--- config.mk ---
export PLATFORM = asap7
export DESIGN_NAME = alu_writeback
export DESIGN_NICKNAME = d
export VERILOG_FILES = /design/src/rtl/alu_writeback_pkg.sv /design/src/rtl/alu_writeback_wb_queue.sv /design/src/rtl/alu_writeback.sv
export SDC_FILE = /design/constraint.sdc
export NUM_CORES = 1
export LEC_CHECK = 0
export BUFFER_PORTS_ARGS = -buffer_cell BUFx2_ASAP7_75t_R
export CORE_AREA = 1 1 13.6 13.8
export CORNER = WC
export DETAILED_ROUTE_END_ITERATION = 12
export DIE_AREA = 0 0 14.6 14.8
export PLACE_DENSITY = 0.63
export SLEW_MARGIN = 20
export SYNTH_ARGS = -nofsm -noshare
export SYNTH_HDL_FRONTEND = slang
export SYNTH_SLANG_ARGS = --single-unit
export TNS_END_PERCENT = 5
--- constraint.sdc ---
# times in ps, capacitances in fF
create_clock -name clock -period 510 [get_ports clock]
set_input_delay 0 -clock clock [delete_from_list [all_inputs] [get_ports clock]]
set_output_delay 0 -clock clock [all_outputs]
set_load 2 [all_outputs]
--- src/rtl/alu_writeback_pkg.sv ---
// Shared types for the ALU writeback stage: register data, register index and the condition-flag word.
// Flag bit order is {carry, zero, neg, over}, with carry in the MSB.
package alu_writeback_pkg;

   localparam int REG_W       = 32;
   localparam int REG_INDEX_W = 4;

   typedef logic [REG_W-1:0]       t_reg;
   typedef logic [REG_INDEX_W-1:0] t_reg_index;

   typedef struct packed {
      logic carry;
      logic zero;
      logic neg;
      logic over;
   } t_flags;

   localparam t_flags FLAGS_CLEAR = '{carry: 1'b0, zero: 1'b0, neg: 1'b0, over: 1'b0};

endpackage

--- src/rtl/alu_writeback_wb_queue.sv ---
// wb_queue: DEPTH-entry FIFO of {index, data} register-file writes, with a head view and an
// optional age-ordered entry view (oldest first) used for forwarding when WB_FORWARD_EN is defined.
module wb_queue
   import alu_writeback_pkg::*;
#(
   parameter  int DEPTH = 2,
   parameter  int IDX_W = REG_INDEX_W,
   localparam int PTR_W = $clog2(DEPTH),
   localparam int CNT_W = PTR_W + 1
) (
   input  logic             clock,
   input  logic             reset_n,
   input  logic             push,
   input  logic [IDX_W-1:0] push_index,
   input  logic [31:0]      push_data,
   input  logic             pop,
   output logic             head_valid,
   output logic [IDX_W-1:0] head_index,
   output logic [31:0]      head_data,
   output logic [CNT_W-1:0] count
`ifdef WB_FORWARD_EN
   ,
   output logic [DEPTH-1:0]            view_vld,
   output logic [DEPTH-1:0][IDX_W-1:0] view_index,
   output logic [DEPTH-1:0][31:0]      view_data
`endif
);

   localparam logic [CNT_W-1:0] FULL = CNT_W'(DEPTH);

   logic [IDX_W-1:0] mem_index [DEPTH];
   t_reg             mem_data  [DEPTH];
   logic [PTR_W-1:0] rd_ptr;
   logic [PTR_W-1:0] wr_ptr;
   logic [CNT_W-1:0] cnt;
   logic             push_ok;
   logic             pop_ok;

   assign push_ok = push & (cnt != FULL);
   assign pop_ok  = pop & (cnt != '0);

   // DEPTH is a power of two, so the pointers wrap by plain overflow.
   always_ff @(posedge clock or negedge reset_n) begin
      if (!reset_n) begin
         rd_ptr <= '0;
         wr_ptr <= '0;
         cnt    <= '0;
         for (int i = 0; i < DEPTH; i++) begin
            mem_index[i] <= '0;
            mem_data[i]  <= '0;
         end
      end else begin
         if (push_ok) begin
            mem_index[wr_ptr] <= push_index;
            mem_data[wr_ptr]  <= push_data;
            wr_ptr            <= wr_ptr + PTR_W'(1);
         end
         // Popped slots are zeroed so an empty queue presents zero on the head outputs.
         if (pop_ok) begin
            mem_index[rd_ptr] <= '0;
            mem_data[rd_ptr]  <= '0;
            rd_ptr            <= rd_ptr + PTR_W'(1);
         end
         case ({push_ok, pop_ok})
            2'b10:   cnt <= cnt + CNT_W'(1);
            2'b01:   cnt <= cnt - CNT_W'(1);
            default: cnt <= cnt;
         endcase
      end
   end

   assign head_valid = (cnt != '0);
   assign head_index = mem_index[rd_ptr];
   assign head_data  = mem_data[rd_ptr];
   assign count      = cnt;

`ifdef WB_FORWARD_EN
   always_comb begin
      view_vld   = '0;
      view_index = '0;
      view_data  = '0;
      for (int i = 0; i < DEPTH; i++) begin
         view_vld[i]   = (CNT_W'(i) < cnt);
         view_index[i] = mem_index[rd_ptr + PTR_W'(i)];
         view_data[i]  = mem_data[rd_ptr + PTR_W'(i)];
      end
   end
`endif

endmodule

--- src/rtl/alu_writeback.sv ---
// alu_writeback: commits ALU results into a write queue and holds the architectural flag register.
// Optional macro WB_FORWARD_EN adds fwd_index/fwd_hit/fwd_data lookup into the queued writes.
module alu_writeback
   import alu_writeback_pkg::*;
#(
   parameter  int DEPTH       = 2,
   parameter  int REG_INDEX_W = alu_writeback_pkg::REG_INDEX_W,
   localparam int CNT_W       = $clog2(DEPTH) + 1
) (
   input  logic                   clock,
   input  logic                   reset_n,
   input  logic                   in_valid,
   output logic                   in_ready,
   input  logic [31:0]            in_result,
   input  logic [3:0]             in_flags,
   input  logic                   in_flags_en,
   input  logic                   in_write_en,
   input  logic [REG_INDEX_W-1:0] in_index,
   output logic                   wb_valid,
   input  logic                   wb_ready,
   output logic [REG_INDEX_W-1:0] wb_index,
   output logic [31:0]            wb_data,
   output logic [3:0]             flags,
   output logic [CNT_W-1:0]       count
`ifdef WB_FORWARD_EN
   ,
   input  logic [REG_INDEX_W-1:0] fwd_index,
   output logic                   fwd_hit,
   output logic [31:0]            fwd_data
`endif
);

   localparam logic [CNT_W-1:0] FULL = CNT_W'(DEPTH);

   function automatic t_flags flags_next(input t_flags cur, input logic [3:0] upd, input logic load);
      return load ? t_flags'(upd) : cur;
   endfunction

   logic       accept_p0;
   logic       push_p0;
   logic       pop_p0;
   t_flags     flags_d;
   t_flags     flags_p1;
   logic [CNT_W-1:0] q_count;

`ifdef WB_FORWARD_EN
   logic [DEPTH-1:0]                  view_vld;
   logic [DEPTH-1:0][REG_INDEX_W-1:0] view_index;
   logic [DEPTH-1:0][31:0]            view_data;
`endif

   // Acceptance stage: in_ready depends only on occupancy, never on wb_ready.
   assign in_ready  = (q_count != FULL);
   assign accept_p0 = in_valid & in_ready;
   assign push_p0   = accept_p0 & in_write_en;
   assign pop_p0    = wb_valid & wb_ready;
   assign flags_d   = flags_next(flags_p1, in_flags, accept_p0 & in_flags_en);

   always_ff @(posedge clock or negedge reset_n) begin
      if (!reset_n) begin
         flags_p1 <= FLAGS_CLEAR;
      end else begin
         flags_p1 <= flags_d;
      end
   end

   assign flags = flags_p1;
   assign count = q_count;

   // Commit stage: register-file writes leave from the queue head only.
   wb_queue #(
      .DEPTH (DEPTH),
      .IDX_W (REG_INDEX_W)
   ) u_queue (
      .clock      (clock),
      .reset_n    (reset_n),
      .push       (push_p0),
      .push_index (in_index),
      .push_data  (in_result),
      .pop        (pop_p0),
      .head_valid (wb_valid),
      .head_index (wb_index),
      .head_data  (wb_data),
      .count      (q_count)
`ifdef WB_FORWARD_EN
      ,
      .view_vld   (view_vld),
      .view_index (view_index),
      .view_data  (view_data)
`endif
   );

`ifdef WB_FORWARD_EN
   // View is oldest-first, so the last match scanned is the youngest write to that register.
   always_comb begin
      fwd_hit  = 1'b0;
      fwd_data = '0;
      for (int i = 0; i < DEPTH; i++) begin
         if (view_vld[i] && (view_index[i] == fwd_index)) begin
            fwd_hit  = 1'b1;
            fwd_data = view_data[i];
         end
      end
   end
`endif

endmodule

Yosys cells after proc, flatten, opt, wreduce, memory -nomap -nowiden. Index checks and enable logic that the tools add are counted. W data, S select, Z words.

Flip-flop bits (word level): 80. Input port bits: 46. Output and inout bits: 44. Word-level logic and storage cells: 59.

Add/subtract/negate cells: 4. $lt $le $gt $ge: 4. Eq/ne operators: 3. Multiplexer cells: 21. Bitwise operators: 12. Reduce and logical (&&, ||, !) cells: 4.

Operators by type and width (count): $mux W32 (5); $mux W64 (2); $and A64 B64 Y64 (1); $bwmux W64 (1); $demux W32 S1 (2); $not A64 Y64 (1); $mux W4 (5); $mux W8 (2); $and A8 B8 Y8 (1); $bwmux W8 (1); $demux W4 S1 (2); $not A8 Y8 (1); $and A1 B1 Y1 (6); $ge A2 B2 Y1 const B (2); $lt A2 B1 Y1 const B (2); $not A1 Y2 (2); $pmux W2 S2 (1); $reduce_bool A2 Y1 (2); $add A1 B1 Y1 const B (2); $add A2 B1 Y2 const B (1); $eq A2 B1 Y1 const B (1); $eq A2 B2 Y1 const B (1); $logic_and A1 B1 Y1 (2); $ne A2 B2 Y1 const B (1); $sub A2 B1 Y2 const B (1).

Longest topological paths before layout. Gate-level depths: netlist of the first run.

Depth in word-level cells: 9. Mapped depth: 7. Depth with buffers taken out: 5.

By module. From an unflattened synthesis of the first run, not the netlist that was laid out.

Cell total of the unflattened synthesis: 442. Area total of the unflattened synthesis: 69.926 µm².

By module, submodules not included: wb_queue (instances 1, cells each 418, area each 66.572 µm², sequential area each 28.810 µm²); alu_writeback (instances 1, cells each 24, area each 3.353 µm², sequential area each 1.516 µm²).

Worst setup path after synthesis of the first run. Ideal clock, no wire load.

Kind: register to register. Start point: register u_queue.cnt[1], in the netlist u_queue.count[1]. End point: register u_queue.mem_data[29] (netlist bit). Library setup time: 32.4 ps. Data arrival time: 358.1 ps. Data required time: 477.6 ps. Slack: 119.5 ps. Cell stages (with the launch flop): 7. Buffers on the path: 3. Clock period less this slack: 390.5 ps. Path through: DFFASRHQNx1 > INVx3 > AO211x2 > BUFx3 > BUFx3 > OA211x2 > BUFx6f.

Cells in the longest elaborated chain, start to end: 7. Elaborated cells on any way between the ends: 10. Those cells by class: eq/ne: 1; mux: 2; bitwise: 6; reduce/logical: 1.

RTL lines: start, declared (line alu_writeback_wb_queue.sv:35) `logic [CNT_W-1:0] cnt;`; start signal, assigned (line alu_writeback_wb_queue.sv:65) `2'b10: cnt <= cnt + CNT_W'(1);`; start signal, assigned (line alu_writeback_wb_queue.sv:66) `2'b01: cnt <= cnt - CNT_W'(1);`; start signal, assigned (line alu_writeback_wb_queue.sv:67) `default: cnt <= cnt;`; $ne A2 B2 Y1 (line alu_writeback_wb_queue.sv:39, alu_writeback.sv:53); $and A1 B1 Y1 (line alu_writeback.sv:54) `assign accept_p0 = in_valid & in_ready;`; $and A1 B1 Y1 (line alu_writeback.sv:55) `assign push_p0 = accept_p0 & in_write_en;`; $and A1 B1 Y1 (line alu_writeback_wb_queue.sv:39) `assign push_ok = push & (cnt != FULL);`; $mux W64 (line alu_writeback_wb_queue.sv:53) `if (push_ok) begin`; $and A64 B64 Y64 (no line); $mux W64 * (line alu_writeback_wb_queue.sv:59) `if (pop_ok) begin`; end signal, assigned by index (line alu_writeback_wb_queue.sv:55) `mem_data[wr_ptr] <= push_data;`; end, declared (line alu_writeback_wb_queue.sv:32) `t_reg mem_data [DEPTH];`.

Every way passes the cells marked *; elsewhere a longest branch is shown, timed or not. A chain may end at the register's enable or synchronous reset.

Worst setup path in the final report of the first run.
Start point: register u_queue.rd_ptr. End point: output wb_data[11].

Cells in the longest elaborated chain, start to end: 4.

RTL lines: start, declared (line alu_writeback_wb_queue.sv:33) `logic [PTR_W-1:0] rd_ptr;`; start signal, assigned (line alu_writeback_wb_queue.sv:62) `rd_ptr <= rd_ptr + PTR_W'(1);`; $not A1 Y2 (implied by the code) (line alu_writeback_wb_queue.sv:74) `assign head_data = mem_data[rd_ptr];`; $mux W32 (implied by the code) (3 in series) (line alu_writeback_wb_queue.sv:74); end, declared (line alu_writeback.sv:22) `output logic [31:0] wb_data,`.

No other way between the ends. The select of a mux whose other input is x is not followed.

==> flow_metrics.env, run 1 <==
export IMPL_fillers=808
export IMPL_rr_worst_depth=5
export IMPL_hold_viol=0
export IMPL_period_needed_ps=464
export IMPL_dpl_cell_count=620
export IMPL_arrival_ps=464
export IMPL_cellPowerDensity_nw_per_um2=9570
export IMPL_path_clk_slew_ps=36
export IMPL_hold_slack_ps=5.78
export IMPL_layout_nets=697
export IMPL_p_sw_w=0.000272
export IMPL_cts_sinks=80
export IMPL_synthesis_instances=444
export IMPL_period_share_pct=90.9
export IMPL_start_util_pct=42.2
export IMPL_antenna_cells=0
export IMPL_grt_overflow=0
export IMPL_grt_max_degree=59
export IMPL_cts_htree_levels=3
export IMPL_layout_common_cells="205 x BUFx2, 80 x DFFASRHQNx1, 80 x TIEHIx1"
export IMPL_place_congestion=0.534
export IMPL_fmax_mhz=2160
export IMPL_hp_class="in2reg"
export IMPL_crit_fanout=12
export IMPL_yosysTopAreaCellShare_pct=45.2
export IMPL_worstMarginPinSlew_ps=194
export IMPL_crit_type="reg2out"
export IMPL_finalNonFillerCells=750
export IMPL_setup_violations=0
export IMPL_fin_tns_setup_ps=0
export IMPL_ant_nets=0
export IMPL_io_buffers=89
export IMPL_p_leak_nw=732
export IMPL_multi_input_area_sq_um=26.1
export IMPL_worstHoldPathCells=4
export IMPL_clockPowerShare_pct=13.7
export IMPL_synthTopCellsByArea="DFFASRHQNx1 45%, OA211x2 12%, NAND2x1 8.9%"
export IMPL_r2r_slack_ps=63
export IMPL_hold_path_startpoint="in_result[2]"
export IMPL_die_y_um=14.8
export IMPL_post_drt_via_cell_ratio=6.29
export IMPL_wirelength_um=1350
export IMPL_syn_area_sq_um=67.1
export IMPL_status="finished clean"
export IMPL_area_delta_synth_final_pct=20.9
export IMPL_combPwrFrac_pct=49.0
export IMPL_first_pass_iters=4
export IMPL_route_detailed_drc=0
export IMPL_dieArea_sq_um=216
export IMPL_ys_seq_area_share_pct=45.2
export IMPL_place_area_sq_um=70.6
export IMPL_yosysTopAreaCell="DFFASRHQNx1"
export IMPL_post_cts_setup_buffers=0
export IMPL_required_ps=510
export IMPL_endpoint_kind="output port"
export IMPL_fin_area_sq_um=81.1
export IMPL_root_buffer="BUFx4"
export IMPL_vdd_drop_max_mv=2.18
export IMPL_r2r_end="u_queue.mem_data[53]"
export IMPL_crit_path_end="wb_data[11]"
export IMPL_yosys_register_bits=80
export IMPL_num_rows=47
export IMPL_slew_violations=0
export IMPL_finalClockSkew_ps=6.75
export IMPL_r2r_start="u_queue.rd_ptr"
export IMPL_grtUsageTotal_pct=7.87
export IMPL_cap_violations=0
export IMPL_yosys_cell_types_count=24
export IMPL_p_int_w=0.000503
export IMPL_power_frac_seq_pct=37.3
export IMPL_core_sq_um=159
export IMPL_io_pins=90
export IMPL_wl_per_cell_um=1.80
export IMPL_startpoint="u_queue.rd_ptr"
export IMPL_cts_tree="built"
export IMPL_clk_latency_ps=93
export IMPL_switching_share_pct=35.1
export IMPL_slew_headroom_pct=39.3
export IMPL_final_layout_size_suffix_gt1_share_pct=53.5
export IMPL_die_width_um=14.6
export IMPL_dp_worst_setup_slack_ps=90.5
export IMPL_startpoint_type="flop"
export IMPL_drt_iter0_drc=158
export IMPL_seq_area_sq_um=30.3
export IMPL_yosys_warnings=1
export IMPL_cts_buffers=9
export IMPL_post_dp_hpwl_um=830
export IMPL_rsz0062_at_grt="no"
export IMPL_postSynthAreaPerCell_sq_um=0.151
export IMPL_grt_pass1_wl_um=2160
export IMPL_grt_pass1_vias=4507
export IMPL_cts_path_max_buffers=2
export IMPL_final_common_cell="BUFx2"
export IMPL_layout_setup_ws_ps=46.4
export IMPL_via_count=4715
[what timing repair did]
item                       CTS  global route
setup endpoints to repair    0             3
hold buffers                95            19
hold endpoints to repair   138            31
[registers in the layout (all words and copies together), names as in the netlist]
signal / cells
u_queue.count: 2
u_queue.rd_ptr: 1
u_queue.mem_index: 8
u_queue.mem_data: 64
u_queue.wr_ptr: 1
flags: 4
[layout make-up]
class                      instances  share of cell area [%]
tie                               80                    4.31
clock buffer                      16                    2.53
timing repair buffer             212                    19.6
inverter                          10                   0.629
sequential                        80                    37.4
multi-input combinational        258                    32.2
tap                               94                    3.38
[layer usage]
layer	vias up	GRT usage, %	wire, um
M7	-	0	0
M6	0	0	0
M5	0	2.77	52
M4	57	2.79	135
M3	277	15.2	646
M2	2609	17.9	513
M1	1772	-	-
[stage by stage]
step           util [%]  power (W)
2_1_floorplan         -   0.000687
3_3_place_gp       44.4   0.000660
3_5_place_dp       44.4   0.000662
4_1_cts            50.1   0.000780
5_1_grt            51.0   0.000808
6_report           51.0   0.000776
[worst max-delay path: stages, from the launching register on]
cell and delay (ps):
DFFASRHQNx1 137, INVx3 61, BUFx2 90, AOI21x1 36, BUFx2 42
[how the worst min path moves through the flow]
stage	end	slack (ps)
after floorplan	flags[0]	-28
after global placement	flags[1]	40
final	u_queue.mem_data[34]	6
after CTS	u_queue.mem_data[29]	2
after detailed placement	flags[2]	41
after global routing	u_queue.mem_data[63]	0.03
[power groups by stage]
| stage | Sequential [W] | Clock (W) | Combinational (W) |
|---|---|---|---|
| 4_1_cts | 0.000290 | 0.000108 | 0.000382 |
| 2_1_floorplan | 0.000285 | 0 | 0.000401 |
| 3_5_place_dp | 0.000293 | 0 | 0.000369 |
| 5_1_grt | 0.000294 | 0.000113 | 0.000402 |
| 3_3_place_gp | 0.000293 | 0 | 0.000367 |
| 6_report | 0.000290 | 0.000106 | 0.000380 |
[synth_stat cells (all sizes together)]
master and number:
BUF 95, TIEHI 1, INV 10, OR3 3
NAND2 68, NAND3 1, AND3 11, AND2 40
AOI21 36, AO32 1, NOR2 8, AO211 2
OA211 67, AO21 12, OA21 5, OR2 4
DFFASRHQN 80
[kinds of logic after synthesis]
family	count (synthesis)	synth area share, %
AND/OR/NAND/NOR	135	17.8
flip-flops	80	45.2
AO/OA/AOI/OAI	123	21.1
other	1	0.0652
buffers and inverters	105	15.8
(Power assumes the default switching activity.)
==> run 2, diff against run 1 <==
BUFFER_PORTS_ARGS = -buffer_cell BUFx3_ASAP7_75t_R   (was -buffer_cell BUFx2_ASAP7_75t_R)
CAP_MARGIN = 20   (was default)
==> run 2 against run 1 <==
Routed wire length grew 2.6%. Total power is 4.4% higher. First-iteration DRC count is 34% lower.
==> flow_metrics.env, run 2 (synthesis results as in run 1) <==
export IMPL_status="finished clean"
export IMPL_clk_latency_ps=94
export IMPL_crit_type="reg2reg"
export IMPL_fmax_mhz=2110
export IMPL_die_width_um=14.6
export IMPL_path_clk_slew_ps=37
export IMPL_io_pins=90
export IMPL_largest_reg_flops=64
export IMPL_grt_pass1_wl_um=2190
export IMPL_antenna_cells=0
export IMPL_ant_nets=0
export IMPL_wirelength_um=1380
export IMPL_layout_nets=734
export IMPL_combPwrFrac_pct=52.1
export IMPL_endpoint_kind="flop"
export IMPL_r2r_start="u_queue.rd_ptr"
export IMPL_arrival_ps=541
export IMPL_layout_setup_ws_ps=35.1
export IMPL_final_layout_size_suffix_gt1_share_pct=56.0
export IMPL_p_leak_nw=805
export IMPL_slew_headroom_pct=39.8
export IMPL_final_common_cell="BUFx2"
export IMPL_first_pass_iters=3
export IMPL_fin_tns_setup_ps=0
export IMPL_core_sq_um=159
export IMPL_wl_per_cell_um=1.76
export IMPL_grtUsageTotal_pct=8.00
export IMPL_cellPowerDensity_nw_per_um2=9560
export IMPL_hold_viol=0
export IMPL_hold_path_startpoint="in_result[0]"
export IMPL_cts_buffers=9
export IMPL_p_sw_w=0.000281
export IMPL_top_register="u_queue.mem_data"
export IMPL_finalClockSkew_ps=6.91
export IMPL_post_cts_setup_buffers=0
export IMPL_place_area_sq_um=71.7
export IMPL_post_drt_via_cell_ratio=6.28
export IMPL_crit_fanout=36
export IMPL_cts_path_max_buffers=2
export IMPL_fin_util_pct=53.3
export IMPL_grt_pass1_vias=4696
export IMPL_grt_max_degree=62
export IMPL_via_count=4944
export IMPL_fin_area_sq_um=84.8
export IMPL_startpoint="u_queue.rd_ptr"
export IMPL_grt_overflow=0
export IMPL_worstMarginPinSlew_ps=193
export IMPL_root_buffer="BUFx4"
export IMPL_required_ps=576
export IMPL_place_congestion=0.535
export IMPL_period_needed_ps=475
export IMPL_dieArea_sq_um=216
export IMPL_power_frac_seq_pct=35.8
export IMPL_p_int_w=0.000529
export IMPL_rsz0062_at_grt="no"
export IMPL_drt_iter0_drc=105
export IMPL_clockPowerShare_pct=12.1
export IMPL_dp_worst_setup_slack_ps=86.7
export IMPL_area_delta_synth_final_pct=26.3
export IMPL_num_rows=47
export IMPL_cts_htree_levels=3
export IMPL_start_util_pct=42.2
export IMPL_startpoint_type="flop"
export IMPL_route_detailed_drc=0
export IMPL_period_share_pct=93.1
export IMPL_layout_common_cells="156 x BUFx2, 92 x BUFx3, 80 x DFFASRHQNx1, 80 x TIEHIx1, 68 x NAND2x1"
export IMPL_io_buffers=89
export IMPL_vdd_drop_max_mv=2.24
export IMPL_cap_violations=0
export IMPL_switching_share_pct=34.6
export IMPL_cts_sinks=80
export IMPL_slew_violations=0
export IMPL_fillers=833
export IMPL_die_y_um=14.8
export IMPL_post_dp_hpwl_um=829
export IMPL_cts_tree="built"
export IMPL_setup_violations=0
export IMPL_hp_class="in2reg"
-- run 2: timing repair --
| item | CTS | global route |
|---|---|---|
| hold buffers | 129 | 23 |
| hold endpoints to repair | 141 | 39 |
| endpoints found under the setup margin | 0 | 11 |
-- run 2: worst paths after layout --
check,endpoint,slack (ps),depth (start not counted)
setup / recovery,u_queue.mem_data[60],35,6
hold / removal,u_queue.mem_data[0],4,5
min in group asynchronous,u_queue.mem_data[9],9,5
setup reg to reg,u_queue.mem_data[60],35,6
hold reg to reg,u_queue.mem_index[3],121,2
max in group asynchronous,u_queue.mem_data[48],429,5
-- run 2: final cells by class --
class / instances / area (sq um) / area share, %
flip-flops and latches: 80 / 30.3 / 35.8
multi-input cells: 258 / 26.1 / 30.8
repair buffers: 249 / 19.7 / 23.3
tie cells: 80 / 3.50 / 4.13
well taps: 94 / 2.74 / 3.23
clock buffers: 15 / 1.75 / 2.06
inverters: 10 / 0.510 / 0.602
clock inverters: 1 / 0.0729 / 0.0860
-- run 2: power by group through the flow --
stage	clock, W	sequential, W	combinational [W]
finish	0.0000978	0.000290	0.000423
global route	0.000104	0.000295	0.000444
CTS	0.0000991	0.000290	0.000424
detailed placement	0	0.000293	0.000392
global placement	0	0.000293	0.000389
floorplan	0	0.000285	0.000401
-- run 2: per-stage QoR --
stage	cells	hold WS [ps]	power, W
6_report	787	4.13	0.000811
5_1_grt	787	0.126	0.000843
4_1_cts	764	-24.8	0.000813
3_5_place_dp	619	38.3	0.000685
3_3_place_gp	619	38.1	0.000682
2_1_floorplan	523	-28.2	0.000687
-- run 2: per-layer routing --
metal	share of wire, %	routed length, um	up-vias	GRT usage [%]
M1	-	-	1846	-
M2	38	523	2761	17.8
M3	49	677	279	15.9
M4	9.4	130	58	2.64
M5	3.7	51	0	2.77
M6	0	0	0	0
M7	0	0	-	0
-- run 2: worst max-delay path, stage by stage, from the launching register on --
cell	delay (ps)
DFFASRHQNx1	137
INVx3	61
OR3x2	112
AND3x1	62
BUFx2	28
AO21x1	21
BUFx2	26
==> run 3, diff against run 2 <==
CTS_BUF_LIST = BUFx8_ASAP7_75t_R   (was default)
==> run 3 against run 2 <==
Worst hold slack worse by 2.0 ps. Clock skew decreased by 2.3 ps. Maximum frequency rose by 0.73%. Non-clock buffer count decreased by 62.
==> flow_metrics.env, run 3 (synthesis results as in run 1) <==
export IMPL_vdd_drop_max_mv=2.38
export IMPL_post_dp_hpwl_um=829
export IMPL_layout_common_cells="93 x BUFx2, 91 x BUFx3, 80 x DFFASRHQNx1, 80 x TIEHIx1, 68 x NAND2x1"
export IMPL_area_delta_synth_final_pct=19.6
export IMPL_crit_fanout=17
export IMPL_rsz0062_at_grt="no"
export IMPL_clk_latency_ps=76
export IMPL_grt_max_degree=54
export IMPL_layout_nets=672
export IMPL_antenna_cells=0
export IMPL_cts_htree_levels=3
export IMPL_grtUsageTotal_pct=7.75
export IMPL_setup_violations=0
export IMPL_path_clk_slew_ps=24
export IMPL_io_pins=90
export IMPL_fin_tns_setup_ps=0
export IMPL_largest_reg_flops=64
export IMPL_cts_buffers=9
export IMPL_first_pass_iters=3
export IMPL_num_rows=47
export IMPL_wl_per_cell_um=1.80
export IMPL_arrival_ps=471
export IMPL_required_ps=510
export IMPL_hold_viol=0
export IMPL_p_leak_nw=741
export IMPL_drt_iter0_drc=123
export IMPL_dieArea_sq_um=216
export IMPL_start_util_pct=42.2
export IMPL_grt_overflow=0
export IMPL_route_m3_wl_um=625
export IMPL_cap_violations=0
export IMPL_cts_tree="built"
export IMPL_post_drt_via_cell_ratio=6.43
export IMPL_worstMarginPinSlew_ps=234
export IMPL_fmax_mhz=2120
export IMPL_r2r_slack_ps=82
export IMPL_wirelength_um=1310
export IMPL_via_count=4659
export IMPL_ctsResizeCount=0
export IMPL_place_congestion=0.535
export IMPL_cellPowerDensity_nw_per_um2=9830
export IMPL_hp_class="in2async"
export IMPL_dr_wl_m4_um=139
export IMPL_slew_violations=0
export IMPL_cts_sinks=80
export IMPL_finalClockSkew_ps=4.64
export IMPL_grt_pass1_vias=4518
export IMPL_status="finished clean"
export IMPL_grt_pass1_wl_um=2130
export IMPL_period_needed_ps=471
export IMPL_period_share_pct=92.4
export IMPL_ant_nets=0
export IMPL_root_buffer="BUFx8"
export IMPL_post_cts_setup_buffers=0
export IMPL_core_sq_um=159
export IMPL_die_width_um=14.6
export IMPL_crit_type="reg2out"
export IMPL_top_register="u_queue.mem_data"
export IMPL_final_common_cell="BUFx2"
export IMPL_route_detailed_drc=0
export IMPL_die_y_um=14.8
export IMPL_wl_m2_um=496
export IMPL_cts_path_max_buffers=2
export IMPL_final_layout_size_suffix_gt1_share_pct=51.2
export IMPL_endpoint_kind="output port"
export IMPL_startpoint_type="flop"
export IMPL_io_buffers=89
export IMPL_slew_headroom_pct=26.9
export IMPL_finalPower_w=0.000789
-- run 3: power breakdown --
group / total (W) / internal, W / switching, W
Sequential: 0.000291 / 0.000238 / 0.0000529
Clock: 0.0000994 / 0.0000495 / 0.0000499
Combinational: 0.000398 / 0.000225 / 0.000172
-- run 3: final timing paths --
| kind | to | from | cells after the start |
|---|---|---|---|
| hold reg to reg | u_queue.mem_data[60] | u_queue.mem_data[60] | 2 |
| hold / removal | u_queue.mem_data[12] | reset_n | 3 |
| setup reg to reg | u_queue.mem_data[41] | u_queue.rd_ptr | 3 |
| max in group asynchronous | u_queue.mem_data[26] | reset_n | 4 |
| min in group clock | flags[2] | in_valid | 4 |
| setup / recovery | wb_data[31] | u_queue.rd_ptr | 4 |
-- run 3: timing repair --
action	4_1_cts	5_1_grt
endpoints found under the hold margin	140	0
hold buffers	90	0
setup endpoints to repair	0	0
-- run 3: cell type report --
cell class,count,area (sq um)
clock buffers,9,1.57
clock inverters,7,0.379
fillers,837,78.7
inverters,10,0.510
multi-input cells,258,26.1
flip-flops and latches,80,30.3
well taps,94,2.74
tie cells,80,3.50
repair buffers,187,15.1
-- run 3: layer usage --
| metal | GRT usage (%) | share of wire (%) | up-vias |
|---|---|---|---|
| M1 | - | - | 1722 |
| M2 | 17.4 | 38 | 2599 |
| M3 | 15.4 | 48 | 283 |
| M4 | 2.55 | 11 | 55 |
| M5 | 2.47 | 3.6 | 0 |
| M6 | 0 | 0 | 0 |
| M7 | 0 | 0 | - |
-- run 3: per-stage QoR --
stage,setup WS (ps),hold WS (ps),utilization [%],area (sq um),std cells
finish,38.5,2.14,50.5,80.3,725
global route,18.4,0.731,50.5,80.3,725
CTS,36.6,0.480,50.5,80.3,725
detailed placement,86.7,38.3,45.1,71.7,619
global placement,93.8,38.1,45.1,71.7,619
floorplan,119,-28.2,-,70.6,523
-- run 3: critical path, stage by stage (launching register included) --
cell	delay (ps)
DFFASRHQNx1	133
INVx3	61
BUFx2	110
AOI21x1	41
BUFx3	41
